**config.mk**
```make
export PLATFORM = ihp-sg13g2
export DESIGN_NAME = fetch_router
export DESIGN_NICKNAME = d
export VERILOG_FILES = /design/src/rtl/fetch_router.sv
export SDC_FILE = /design/constraint.sdc
export NUM_CORES = 1
export LEC_CHECK = 0
export BUFFER_PORTS_ARGS = -buffer_cell sg13g2_buf_2
export CORE_ASPECT_RATIO = 0.8
export CORE_MARGIN = 30
export CORE_UTILIZATION = 43
export DETAILED_ROUTE_END_ITERATION = 10
export GPL_TIMING_DRIVEN = 0
export MAX_ROUTING_LAYER = Metal4
export PLACE_DENSITY = 0.9
export SLEW_MARGIN = 20
export SYNTH_ARGS = -nofsm -noshare
export SYNTH_HDL_FRONTEND = slang
export SYNTH_SLANG_ARGS = --single-unit
```
**constraint.sdc**
```tcl
create_clock -name clk_i -period 2.7 [get_ports clk_i]
set_clock_uncertainty 0.15 [all_clocks]
set_input_delay 0.54 -clock clk_i [delete_from_list [all_inputs] [get_ports clk_i]]
set_output_delay 0.54 -clock clk_i [all_outputs]
set_load 0.02 [all_outputs]
```
**src/rtl/fetch_router.sv**
```systemverilog
// fetch_router
//   Routes CPU instruction fetches to one of REGIONS instruction memories.
//   It decodes each fetch against inclusive per-region byte bounds and
//   forwards the fetch in the same cycle, with a region-relative word address.
//   Responses pass straight through from the active region's done strobe.
//   Traffic is kept to a single region at a time, so responses come back in
//   program order without a reorder buffer.
//   After an invalidate, responses still in flight are counted and then dropped.
//   Fetches to unmapped addresses are answered locally one cycle later.
//
//   Build option: define FETCH_ROUTER_ERROR_EN to report unmapped fetches as
//   bus errors (error_o=1, instruction 0). When it is undefined, an unmapped
//   fetch returns a NOP (32'h13) and error_o is tied low.
//
// Ports
//   clk_i, rst_i           clock, asynchronous active-high reset
//   fetch_i, address_i     CPU fetch request / word-aligned byte address
//   invalidate_i           flush every in-flight fetch
//   stall_o                request not accepted this cycle
//   valid_o, instruction_o response strobe and data (data 0 when not valid)
//   error_o                response is a bus error
//   slave_fetch_o          per-region fetch strobe
//   slave_address_o        per-region word address, region r at [r*32 +: 32]
//   slave_invalidate_o     invalidate broadcast to all regions
//   slave_instruction_i    per-region read data, region r at [r*32 +: 32]
//   slave_done_i           per-region in-order response strobe

module fetch_router #(
    parameter int          REGIONS                     = 2,
    parameter int          OUTSTANDING                 = 4,
    parameter logic [31:0] LOW_ADDRESS  [REGIONS]      = '{32'h0000_0000, 32'h0000_1000},
    parameter logic [31:0] HIGH_ADDRESS [REGIONS]      = '{32'h0000_07FF, 32'h0000_4FFF}
) (
    input  logic                    clk_i,
    input  logic                    rst_i,
    input  logic                    fetch_i,
    input  logic [31:0]             address_i,
    input  logic                    invalidate_i,
    output logic                    stall_o,
    output logic                    valid_o,
    output logic [31:0]             instruction_o,
    output logic                    error_o,
    output logic [REGIONS-1:0]      slave_fetch_o,
    output logic [REGIONS*32-1:0]   slave_address_o,
    output logic [REGIONS-1:0]      slave_invalidate_o,
    input  logic [REGIONS*32-1:0]   slave_instruction_i,
    input  logic [REGIONS-1:0]      slave_done_i
);

    localparam int AW = (REGIONS > 1) ? $clog2(REGIONS) : 1;
    localparam int CW = $clog2(OUTSTANDING) + 1;

`ifdef FETCH_ROUTER_ERROR_EN
    localparam logic [31:0] UNMAPPED_INSN = 32'h0000_0000;
`else
    localparam logic [31:0] UNMAPPED_INSN = 32'h0000_0013;
`endif

    // ---------------------------------------------------------------- decode
    logic [32:0]        lo_diff [REGIONS];
    logic [REGIONS-1:0] hit_vec;
    logic [REGIONS-1:0] sel_vec;
    logic               hit_any;
    logic [AW-1:0]      hit_idx;

    for (genvar g = 0; g < REGIONS; g++) begin : g_region
        // The borrow out of a 33-bit subtract gives the lower-bound test. The
        // low 32 bits of the same subtract are the region-relative offset.
        assign lo_diff[g] = {1'b0, address_i} - {1'b0, LOW_ADDRESS[g]};
        assign hit_vec[g] = !lo_diff[g][32] && (address_i <= HIGH_ADDRESS[g]);
        assign slave_address_o[g*32 +: 32] = lo_diff[g][31:0] >> 2;
    end

    assign hit_any = |hit_vec;
    // If regions overlap, the lowest index wins: keep only the lowest set bit.
    assign sel_vec = hit_vec & ~(hit_vec - REGIONS'(1));

    always_comb begin
        hit_idx = '0;
        for (int i = REGIONS - 1; i >= 0; i--) begin
            if (hit_vec[i]) hit_idx = AW'(i);
        end
    end

    // ----------------------------------------------------------------- state
    logic [AW-1:0] active_q,   active_d;
    logic [CW-1:0] inflight_q, inflight_d;
    logic [CW-1:0] discard_q,  discard_d;
    logic          err_q,      err_d;

    logic [CW-1:0] pending;
    logic          busy, full, accept, accept_map;
    logic          done, drop, take;

    assign pending = inflight_q + discard_q;
    assign busy    = (pending != '0);
    assign full    = (pending == CW'(OUTSTANDING));

    // While anything is still owed by the active region, only that region may
    // take new requests. This is what keeps responses in order.
    assign stall_o = invalidate_i | err_q | full |
                     (busy & (!hit_any | (hit_idx != active_q)));

    assign accept     = fetch_i & ~stall_o;
    assign accept_map = accept & hit_any;

    assign slave_fetch_o      = accept_map ? sel_vec : '0;
    assign slave_invalidate_o = {REGIONS{invalidate_i}};

    // Done strobes from regions other than the active one are ignored. The
    // inflight guard protects the counter from a spurious strobe.
    assign done = slave_done_i[active_q];
    assign drop = done & (discard_q != '0);
    assign take = done & (discard_q == '0) & (inflight_q != '0);

    always_comb begin
        active_d   = accept_map ? hit_idx : active_q;
        err_d      = accept & ~hit_any;
        inflight_d = inflight_q + CW'(accept_map) - CW'(take);
        discard_d  = discard_q - CW'(drop);
        if (invalidate_i) begin
            // Everything still owed becomes a discard, less this cycle's done.
            inflight_d = '0;
            discard_d  = pending - CW'(drop | take);
            err_d      = 1'b0;
        end
    end

    always_ff @(posedge clk_i or posedge rst_i) begin
        if (rst_i) begin
            active_q   <= '0;
            inflight_q <= '0;
            discard_q  <= '0;
            err_q      <= 1'b0;
        end else begin
            active_q   <= active_d;
            inflight_q <= inflight_d;
            discard_q  <= discard_d;
            err_q      <= err_d;
        end
    end

    // -------------------------------------------------------------- response
    always_comb begin
        valid_o       = 1'b0;
        instruction_o = '0;
        if (!invalidate_i) begin
            if (take) begin
                valid_o       = 1'b1;
                instruction_o = slave_instruction_i[active_q*32 +: 32];
            end else if (err_q) begin
                valid_o       = 1'b1;
                instruction_o = UNMAPPED_INSN;
            end
        end
    end

`ifdef FETCH_ROUTER_ERROR_EN
    assign error_o = err_q & ~invalidate_i;
`else
    assign error_o = 1'b0;
`endif

endmodule

```
==> results of run 1 <==
-- worst register-to-register path: cells and delay by family, from the launching register on --
family                 cells  stage delay [ps]
flip-flops                 1              220
AO/OA/AOI/OAI              1              140
buffers and inverters      2              280
AND/OR/NAND/NOR            5              700
-- sequential cells by signal, summed over array words and instances, names as in the netlist --
register / flops
discard_q: 3
inflight_q: 3
active_q: 1
err_q: 1
-- timing repair --
item / CTS / global route
gates resized for setup: 1 / 2
pin swaps: 2 / 0
setup endpoints to repair: 10 / 8
cloned: 0 / 0
setup buffers: 2 / 0
-- power groups by stage --
stage | sequential [W] | combinational [W] | clock, W
after floorplan | 0.000204 | 0.000206 | 0
after global placement | 0.000210 | 0.000326 | 0
after detailed placement | 0.000211 | 0.000336 | 0
after CTS | 0.000210 | 0.000341 | 0.0000697
after global routing | 0.000212 | 0.000371 | 0.0000762
final | 0.000210 | 0.000344 | 0.0000692
-- through the flow --
stage	total power, W	setup WS (ps)	setup TNS [ps]	hold slack, ps	util
4_1_cts	0.0006199	34.98	0	195.2	0.7023
2_1_floorplan	0.0004108	456.5	0	160.3	-
6_report	0.0006226	126.0	0	191.5	0.7028
5_1_grt	0.0006597	6.995	0	203.7	0.7028
3_5_place_dp	0.0005475	-226.5	-1745	185.2	0.6938
3_3_place_gp	0.0005358	187.5	0	184.2	0.6798
-- cell usage after synthesis (2+ instances only) --
| cell type | instances |
|---|---|
| a21oi_1 | 42 |
| and2_1 | 33 |
| and3_1 | 2 |
| buf_1 | 59 |
| buf_2 | 3 |
| dfrbpq_1 | 8 |
| inv_1 | 10 |
| mux2_1 | 5 |
| nand2_1 | 12 |
| nand2b_1 | 11 |
| nand3_1 | 11 |
| nand4_1 | 6 |
| nor2_1 | 42 |
| nor2b_1 | 3 |
| nor3_1 | 8 |
| nor4_1 | 2 |
| o21ai_1 | 27 |
| or2_1 | 5 |
| or3_1 | 5 |
| or4_1 | 3 |
| xnor2_1 | 11 |
| xor2_1 | 7 |
-- cell families after synthesis --
kind of cell    synth area share
simple gates              0.4022
buf+inv                   0.1594
compound gates            0.2036
xor+xnor                 0.08168
flops                     0.1225
mux                      0.02836
other cells             0.002269
-- worst paths after layout --
kind / start / cells after the start / end
worst min-delay path: discard_q[2]$_DFF_PP0_ / 2 / discard_q[2]$_DFF_PP0_
worst min register to register: discard_q[2]$_DFF_PP0_ / 2 / discard_q[2]$_DFF_PP0_
max in group asynchronous: rst_i / 2 / active_q$_DFFE_PP0P_
worst max register to register: inflight_q[1]$_DFF_PP0_ / 8 / inflight_q[2]$_DFF_PP0_
min in group asynchronous: rst_i / 2 / err_q$_DFF_PP0_
worst max-delay path: slave_done_i[0] / 13 / instruction_o[30]
-- layout make-up --
| cell class | instances | area (um2) |
|---|---|---|
| Timing Repair Buffer | 204 | 1825 |
| Tie cell | 5 | 36.29 |
| Inverter | 10 | 54.43 |
| Fill cell | 391 | 2157 |
| Sequential cell | 8 | 391.9 |
| Buffer | 62 | 455.4 |
| Clock buffer | 3 | 43.55 |
| Multi-Input combinational cell | 239 | 2293 |
-- routing by layer --
layer	global-route usage	routed length, um	vias to the layer above	part of all wire
Metal1	-	-	1452	-
Metal2	0.2019	7323	1235	0.49
Metal3	0.1535	7390	78	0.49
Metal4	0.001436	369	0	0.024
Metal5	-	0	-	0
-- layout by cell type, fill, tap and decap left out, types with 8 or more instances in the layout --
cell / n
buf_1: 73
dfrbpq_1: 8
and2_1: 33
buf_2: 193
nor2_1: 41
o21ai_1: 27
nand2_1: 12
inv_1: 10
nand2b_1: 11
nand3_1: 11
a21oi_1: 42
nor3_1: 8
xnor2_1: 11
==> key figures, run 1 <==
Status
  – Status: finished clean

Synthesis
  – Area leader, netlist: buf_1
  – Cells after Synth: 320
  – Synth Cell Area: 0.003199 mm2
  – Synth top area share: 0.1339
  – Mean area per synthesized cell: 9.996 um2
  – Dominant register cell in the synthesized netlist: dfrbpq_1
  – Yosys reg bits: 8
  – Yosys warns: 1
  – Post-synthesis cell type count: 27
  – Sequential area share after synthesis: 0.1225
  – Synth top area cells: buf_1 13%, dfrbpq_1 12%, a21oi_1 12%

Job
  – Max-cap check violation count: 0

Floorplan
  – Die H: 137.1 um
  – Top Ports: 205
  – Initial Util: 0.4407
  – Core Area: 0.007258 mm2
  – Die width: 156.4 um
  – # rows: 20
  – Num tapcells: 0
  – Die ar.: 0.02145 mm2

Timing
  – Hold Vio Cnt, Final: 0
  – Final setup viols: 0
  – RSZ-0062 raised after global routing: no
  – Final min period: 2574 ps
  – Tcrit/Tclk final: 0.9533
  – Fmax: 0.3885 GHz
  – Slew margin rel.: 0.8806
  – Fin. max-slew vios: 0
  – Max-fanout violation count: 0
  – Tightest Pin Transition: around 300 ps

Setup path
  – CP Cell Sequence: buf_2 > mux2_1 > buf_2 > buf_2 > nand3_1 > nor2_2 > nand2_1 > buf_2 > buf_2 > buf_2 > buf_1 > nor2_1 > buf_2
  – Worst path bufs/invs: 8
  – Worst endpoint required time: 2010 ps
  – Critical path arrival: around 1900 ps
  – Crit path max fanout: 8
  – Delay-heaviest family, CP: buffers and inverters
  – Crit-path max cell delay: 140 ps
  – Setup CP Type: in2out
  – Crit path capture type: primary output
  – CP most frequent cell: buf_2
  – Worst path slowest cell: buf_1
  – Startpoint types: input port
  – Reg2Reg Setup Slack: 1090 ps

Cells and area
  – Synth-to-Final Area Change: 59.44%
  – Inserted Diodes: 0
  – Post-Layout Cell Count: 531
  – Share of post-route cells with drive strength above 1: 0.3729
  – Final net count: roughly 640
  – Design area: 0.005100 mm2

Detailed routing
  – Vias: roughly 2800
  – Via density: 5.207
  – Detail Route Antenna Nets: 0
  – DRT Pass-1 Iters: 4
  – # DRC: 0
  – Total wire length: 15080 um
  – First-iteration detailed-routing DRC count: 191
  – Wire length per cell: 28.40 um

Global route
  – Initial antenna violation count: 0
  – Pin count of the biggest net entering global routing: 9
  – Number of global-route vias before repair: 2624
  – Gr ovfl total: 0
  – GRT Overall Usage: 0.1215
  – First-pass GRT wire length: a little over 20000 um

Power and ir drop
  – PD cells: 122.1 mW/mm2
  – Power share of the clock group: 0.111
  – Pleak: between 150 and 200 nW
  – Power Internal: between 0.0003 and 0.0004 W
  – Sequential share of power: 0.337
  – Combinational share of power: 0.552
  – Sw frac: 0.3797
  – Net Sw Power: between 0.0002 and 0.00025 W
  – VDD IR max: about 5400 uV

Clock network
  – Root buf cell: buf_4
  – H-Tree Depth: 1
  – CTS max path bufs: 2
  – Clock Latency Late Sink: 160 ps
  – # hold bufs at CTS: 0
  – Clock Sinks: 8
  – Clock buffer count from CTS: 3
  – Clock transition at path regs: ~40 ps
  – TritonCTS clock tree: built

Placement
  – Port Buffer Count: around 190
  – Area after DPL: 0.005035 mm2
  – Inst Count DP: 526
  – Hpwl dp: 13790 um
  – Routability cong.: about 0.81

Min path
  – HP Class: reg2reg
No activity file was read; power rests on OpenSTA's default activity.
==> run 2, diff against run 1 <==
- CORE_UTILIZATION: 43 -> 30
- PLACE_DENSITY: 0.9 -> 0.66
==> run 2 against run 1 <==
Non-clock buffer count stayed put. Clock power is 1% higher. Worst setup slack got worse by 11 ps. Register-to-register slack improved by 30 ps. Critical endpoint is now instruction_o[29].
==> key figures, run 2 (same netlist as run 1, synthesis figures left out) <==
Status
  – Status: finished clean

Clock network
  – Clock Latency Late Sink: 170 ps
  – H-Tree Depth: 1
  – Clock Sinks: 8
  – TritonCTS clock tree: built
  – Clock transition at path regs: 40 ps
  – CTS max path bufs: 2
  – # hold bufs at CTS: 0
  – Clock buffer count from CTS: 3
  – Root buf cell: buf_4

Timing
  – Slew margin rel.: 0.8907
  – Final setup viols: 0
  – Final min period: 2585 ps
  – Max-fanout violation count: 0
  – Fin. max-slew vios: 0
  – Tcrit/Tclk final: 0.9573
  – Hold Vio Cnt, Final: 0
  – WHS: 202.1 ps
  – RSZ-0062 raised after global routing: no
  – Tightest Pin Transition: 274.2 ps
  – Fmax: 0.3869 GHz

Setup path
  – Worst path bufs/invs: 8
  – Crit path max fanout: 8
  – RR Startpoint: inflight_q[0]$_DFF_PP0_
  – Setup CP Type: in2out
  – R2R Path End: inflight_q[2]$_DFF_PP0_
  – Delay-heaviest family, CP: buffers and inverters
  – CP most frequent cell: buf_2
  – Worst Setup SP: slave_done_i[0]
  – Crit-path max cell delay: 140 ps
  – Crit path capture type: primary output
  – Critical path arrival: between 1500 and 2000 ps
  – Startpoint types: input port
  – Worst path slowest cell: buf_1
  – Worst endpoint required time: 2010 ps
  – Reg2Reg Setup Slack: roughly 1100 ps
  – Critical Path Sink: instruction_o[29]
  – CP Cell Sequence: buf_2 > mux2_1 > buf_2 > buf_2 > nand3_1 > nor2_2 > nand2_1 > buf_2 > buf_1 > buf_2 > buf_2 > nor2_1 > buf_2
  – R2R cell count: 8
  – Worst path depth: 13

Detailed routing
  – Metal3 WL: 7466 um
  – Metal4 Routed Length: 248 um
  – Metal2 WL: 7614 um
  – Total wire length: 15330 um
  – Detail Route Antenna Nets: 0
  – Wire length per cell: 28.87 um
  – Via density: 5.077
  – # DRC: 0
  – DRT Pass-1 Iters: 4
  – Vias: 2696
  – First-iteration detailed-routing DRC count: 92

Power and ir drop
  – Pleak: 358.6 nW
  – VDD IR max: 2080 uV
  – PD cells: between 100 and 150 mW/mm2

Placement
  – Hpwl dp: around 14000 um
  – Port Buffer Count: 188
  – Routability cong.: 0.8031

Floorplan
  – Initial Util: 0.3061
  – Num tapcells: 0
  – # rows: 24
  – Die width: about 180 um
  – Top Ports: about 210
  – Die ar.: 0.02673 mm2
  – Core Area: 0.01045 mm2
  – Die H: 152.4 um

Cells and area
  – Multi-input gate area: 0.002293 mm2
  – Register area: 391.9 um2
  – Most common cell after layout, fill and taps aside: buf_2
  – Share of post-route cells with drive strength above 1: 0.3748
  – Synth-to-Final Area Change: 59.50%
  – Top Registers: discard_q (3), inflight_q (3)
  – Commonest cells after routing, fill and taps aside: 193 x buf_2, 73 x buf_1, 42 x a21oi_1
  – Fillers: 692
  – Final net count: 635
  – Inserted Diodes: 0
  – Final Core Density: 0.4882

Global route
  – Initial antenna violation count: 0
  – GRT Overall Usage: 0.09957
  – Number of global-route vias before repair: 2759
  – Pin count of the biggest net entering global routing: 9
  – First-pass GRT wire length: 20940 um
  – Gr ovfl total: 0

Job
  – Max-cap check violation count: 0

Min path
  – HP Class: reg2reg
run 2: changes by cell type in the layout (fill, tap and decap cells not counted):
cell,previous run,this run
inv_2,0,1
inv_1,10,9
run 2: worst min path at each step:
stage | startpoint | end | slack [ps] | cells after the start
2_1_floorplan | discard_q[2]$_DFF_PP0_ | discard_q[2]$_DFF_PP0_ | 160 | 2
3_3_place_gp | discard_q[2]$_DFF_PP0_ | discard_q[2]$_DFF_PP0_ | 190 | 2
3_5_place_dp | discard_q[2]$_DFF_PP0_ | discard_q[2]$_DFF_PP0_ | 200 | 2
4_1_cts | discard_q[2]$_DFF_PP0_ | discard_q[2]$_DFF_PP0_ | 200 | 2
5_1_grt | discard_q[2]$_DFF_PP0_ | discard_q[2]$_DFF_PP0_ | 220 | 2
6_report | discard_q[2]$_DFF_PP0_ | discard_q[2]$_DFF_PP0_ | 200 | 2
run 2: worst reg2reg max path: cells and delay by family, from the launching register on:
family / cells / stage delay [ps]
AOI/OAI and AO/OA: 1 / 140
and+or+nand+nor: 4 / 490
buffers and inverters: 2 / 280
muxes: 1 / 150
DFF: 1 / 240
run 2: per-stage QoR:
stage	instance area [um2]	setup slack (ps)	setup TNS, ps	power (W)	cells
after global routing	5102	14.61	0	0.0006637	531
final	5102	115.3	0	0.0006234	531
after global placement	4933	148.3	0	0.0005414	512
after floorplan	3228	456.5	0	0.0004108	324
after CTS	5098	58.69	0	0.0006226	531
after detailed placement	5035	-252.3	-2001	0.0005493	526
run 2: timing repair:
| action | CTS | global route |
|---|---|---|
| pin swaps | 2 | 0 |
| gates resized for setup | 2 | 2 |
| setup buffers | 2 | 0 |
| setup endpoints to repair | 10 | 8 |
run 2: cell type report:
| type | instances | share of cell area |
|---|---|---|
| multi-input combinational | 239 | 0.4495 |
| timing repair buffer | 204 | 0.3578 |
| buffer | 62 | 0.08926 |
| sequential | 8 | 0.07681 |
| inverter | 10 | 0.01102 |
| clock buffer | 3 | 0.008535 |
| tie | 5 | 0.007112 |
run 2: power breakdown:
group          switching, W  total (W)  internal, W
sequential        0.0000210   0.000210     0.000189
combinational      0.000187   0.000343     0.000156
clock             0.0000292  0.0000701    0.0000407
run 2: routing by layer:
layer,vias to the layer above,share of wire,track usage
Metal4,0,0.016,0.001150
Metal3,40,0.49,0.1266
Metal1,1447,-,-
Metal5,-,0,-
Metal2,1209,0.50,0.1635
==> run 3, diff against run 2 <==
- ABC_AREA: default -> 1
- PLACE_DENSITY: 0.66 -> 0.68
==> run 3 against run 2 <==
Worst hold slack improved by 4.4 ps. Synthesized cell count fell by 4.1%. Via count fell by 9.5%. First-iteration DRC count rose by 8.7%. Synthesized area fell by 6.7%. Clock-buffer cell count did not move. Critical endpoint is now slave_address_o[61]. Critical path type unchanged.
==> key figures, run 3 <==
Synthesis
  – Area leader, netlist: nand2_1
  – Post-synthesis cell type count: 26
  – Cells after Synth: 307
  – Synth top area share: 0.1970
  – Yosys reg bits: 8
  – Most common cell in the netlist: nand2_1
  – Sequential area share after synthesis: 0.1313
  – Synth Cell Area: slightly below 0.003 mm2
  – Commonest cells in the netlist: 81 x nand2_1, 55 x buf_1, 42 x a21oi_1, 16 x inv_1
  – Yosys warns: 1
  – Synth top area cells: nand2_1 20%, buf_1 13%, dfrbpq_1 13%
  – Mean area per synthesized cell: 9.722 um2
  – Dominant register cell in the synthesized netlist: dfrbpq_1

Global route
  – Initial antenna violation count: 0
  – Number of global-route vias before repair: 2459
  – GRT Overall Usage: 0.09625
  – First-pass GRT wire length: 19070 um
  – Gr ovfl total: 0
  – Pin count of the biggest net entering global routing: 9

Detailed routing
  – Via density: 4.740
  – Wire length per cell: 27.19 um
  – Detail Route Antenna Nets: 0
  – DRT Pass-1 Iters: 4
  – # DRC: 0
  – Total wire length: 14000 um
  – Vias: 2441
  – First-iteration detailed-routing DRC count: 100

Power and ir drop
  – Pleak: ~320 nW
  – VDD IR max: approximately 2100 uV
  – PD cells: 108.4 mW/mm2

Job
  – Max-cap check violation count: 0

Timing
  – Tightest Pin Transition: between 200 and 250 ps
  – RSZ-0062 raised after global routing: no
  – Final min period: about 2500 ps
  – Tcrit/Tclk final: 0.9442
  – Final setup viols: 0
  – Hold Vio Cnt, Final: 0
  – Fmax: 0.3923 GHz
  – Slew margin rel.: 0.9062
  – Max-fanout violation count: 0
  – Fin. max-slew vios: 0
  – Setup TNS: 0 ps

Clock network
  – Root buf cell: buf_4
  – H-Tree Depth: 1
  – Clock Sinks: 8
  – CTS max path bufs: 2
  – # hold bufs at CTS: 0
  – Clock transition at path regs: 30 ps
  – TritonCTS clock tree: built
  – Clock buffer count from CTS: 3
  – Clock Latency Late Sink: 160 ps

Cells and area
  – Multi-input gate area: ~0.0020 mm2
  – Register area: 391.9 um2
  – Fillers: 638
  – Final Core Density: 0.5040
  – Share of post-route cells with drive strength above 1: 0.4388
  – Synth-to-Final Area Change: 62.80%
  – Final net count: 619
  – Most common cell after layout, fill and taps aside: buf_2
  – Inserted Diodes: 0
  – Commonest cells after routing, fill and taps aside: 191 x buf_2, 81 x nand2_1, 67 x buf_1
  – Top Registers: discard_q (3), inflight_q (3)

Min path
  – Hold path cells: 2
  – Hold Crit Start: discard_q[2]$_DFF_PP0_
  – HP Class: reg2reg
  – Hold Path End: discard_q[2]$_DFF_PP0_

Setup path
  – Reg2Reg Setup Slack: around 1000 ps
  – Worst endpoint required time: 2010 ps
  – R2R Path End: inflight_q[2]$_DFF_PP0_
  – R2R cell count: 12
  – Setup CP Type: in2out
  – RR Startpoint: discard_q[0]$_DFF_PP0_
  – Startpoint types: input port
  – Crit path capture type: primary output
  – Crit path max fanout: 5
  – Critical path arrival: 1860 ps

Floorplan
  – Num tapcells: 0
  – Die ar.: approximately 0.026 mm2
  – Die width: 171.5 um
  – Core Area: 0.009640 mm2
  – # rows: 23
  – Top Ports: slightly above 200
  – Die H: roughly 150 um
  – Initial Util: 0.3096

Placement
  – Routability cong.: 0.7891
  – Port Buffer Count: approximately 190
  – Hpwl dp: 12800 um

Status
  – Status: finished clean
-- run 3: changes by cell type after synthesis, moves of 8 or more --
cell | before | now
nand2_1 | 12 | 81
and2_1 | 33 | 0
nor2_1 | 42 | 15
o21ai_1 | 27 | 7
nor2_2 | 0 | 12
nand2_2 | 0 | 8
-- run 3: worst max path at each step --
| stage | from | end | slack, ps | cells past startpoint |
|---|---|---|---|---|
| after floorplan | address_i[12] | slave_address_o[61] | 350 | 17 |
| after global placement | address_i[12] | slave_address_o[61] | 120 | 19 |
| after detailed placement | slave_done_i[1] | instruction_o[28] | -10 | 13 |
| after CTS | address_i[12] | slave_address_o[61] | 90 | 19 |
| after global routing | slave_done_i[1] | instruction_o[28] | 30 | 13 |
| final | address_i[12] | slave_address_o[61] | 150 | 19 |
-- run 3: timing repair --
item | 4_1_cts | 5_1_grt
resized for setup | 0 | 1
setup buffers | 1 | 3
cloned | 0 | 0
endpoints found under the hold margin | 0 | 0
setup endpoints to repair | 2 | 4
pin swaps | 0 | 2
-- run 3: critical path, cell delays in order --
cell,delay [ps]
buf_2,80
nor2_2,70
nand2b_2,80
nor2_2,110
inv_2,60
nor2_2,70
inv_2,40
nor2_2,70
nand2_2,70
nor2_2,80
inv_2,40
nor2_2,70
inv_2,40
nor2_2,70
inv_2,50
nor2_2,70
nand2_2,60
xnor2_1,90
buf_2,110
-- run 3: stage by stage --
step	total power, W	instances	setup WS, ps	hold WS, ps	cell area (um2)
finish	0.0005266	515	150.6	206.4	4859
global placement	0.0004552	499	118.0	189.2	4719
CTS	0.0005287	512	85.86	209.5	4835
detailed placement	0.0004588	508	-12.34	197.1	4785
floorplan	0.0003437	311	347.9	159.1	3014
global route	0.0005584	515	29.34	225.0	4859
-- run 3: logic make-up (layout without fill, tap and decap cells) --
logic type,Yosys count,in the layout,share of synthesized area
other cells,1,5,0.002432
compound gates,53,53,0.1659
simple gates,142,142,0.3976
flops,8,8,0.1313
buf+inv,78,282,0.1812
xor+xnor,25,25,0.1216
-- run 3: final cells by class --
cell class,instances,share of cell area
inverters,21,0.02539
clock buffers,3,0.008962
plain buffers,57,0.08589
tie cells,5,0.007468
multi-input cells,220,0.4208
flip-flops and latches,8,0.08066
repair buffers,201,0.3708
-- run 3: routing by layer --
| layer | track usage | vias to the layer above | wire [um] |
|---|---|---|---|
| Metal1 | - | 1334 | - |
| Metal2 | 0.1639 | 1067 | 6880 |
| Metal3 | 0.1185 | 40 | 6870 |
| Metal4 | 0 | 0 | 253 |
| Metal5 | - | - | 0 |
-- run 3: report_power, final --
part / total (W) / internal, W / switching, W
Sequential: 0.000200 / 0.000184 / 0.0000162
Clock: 0.0000676 / 0.0000406 / 0.0000268
Combinational: 0.000259 / 0.000122 / 0.000136
Total: 0.000527 / 0.000347 / 0.000179
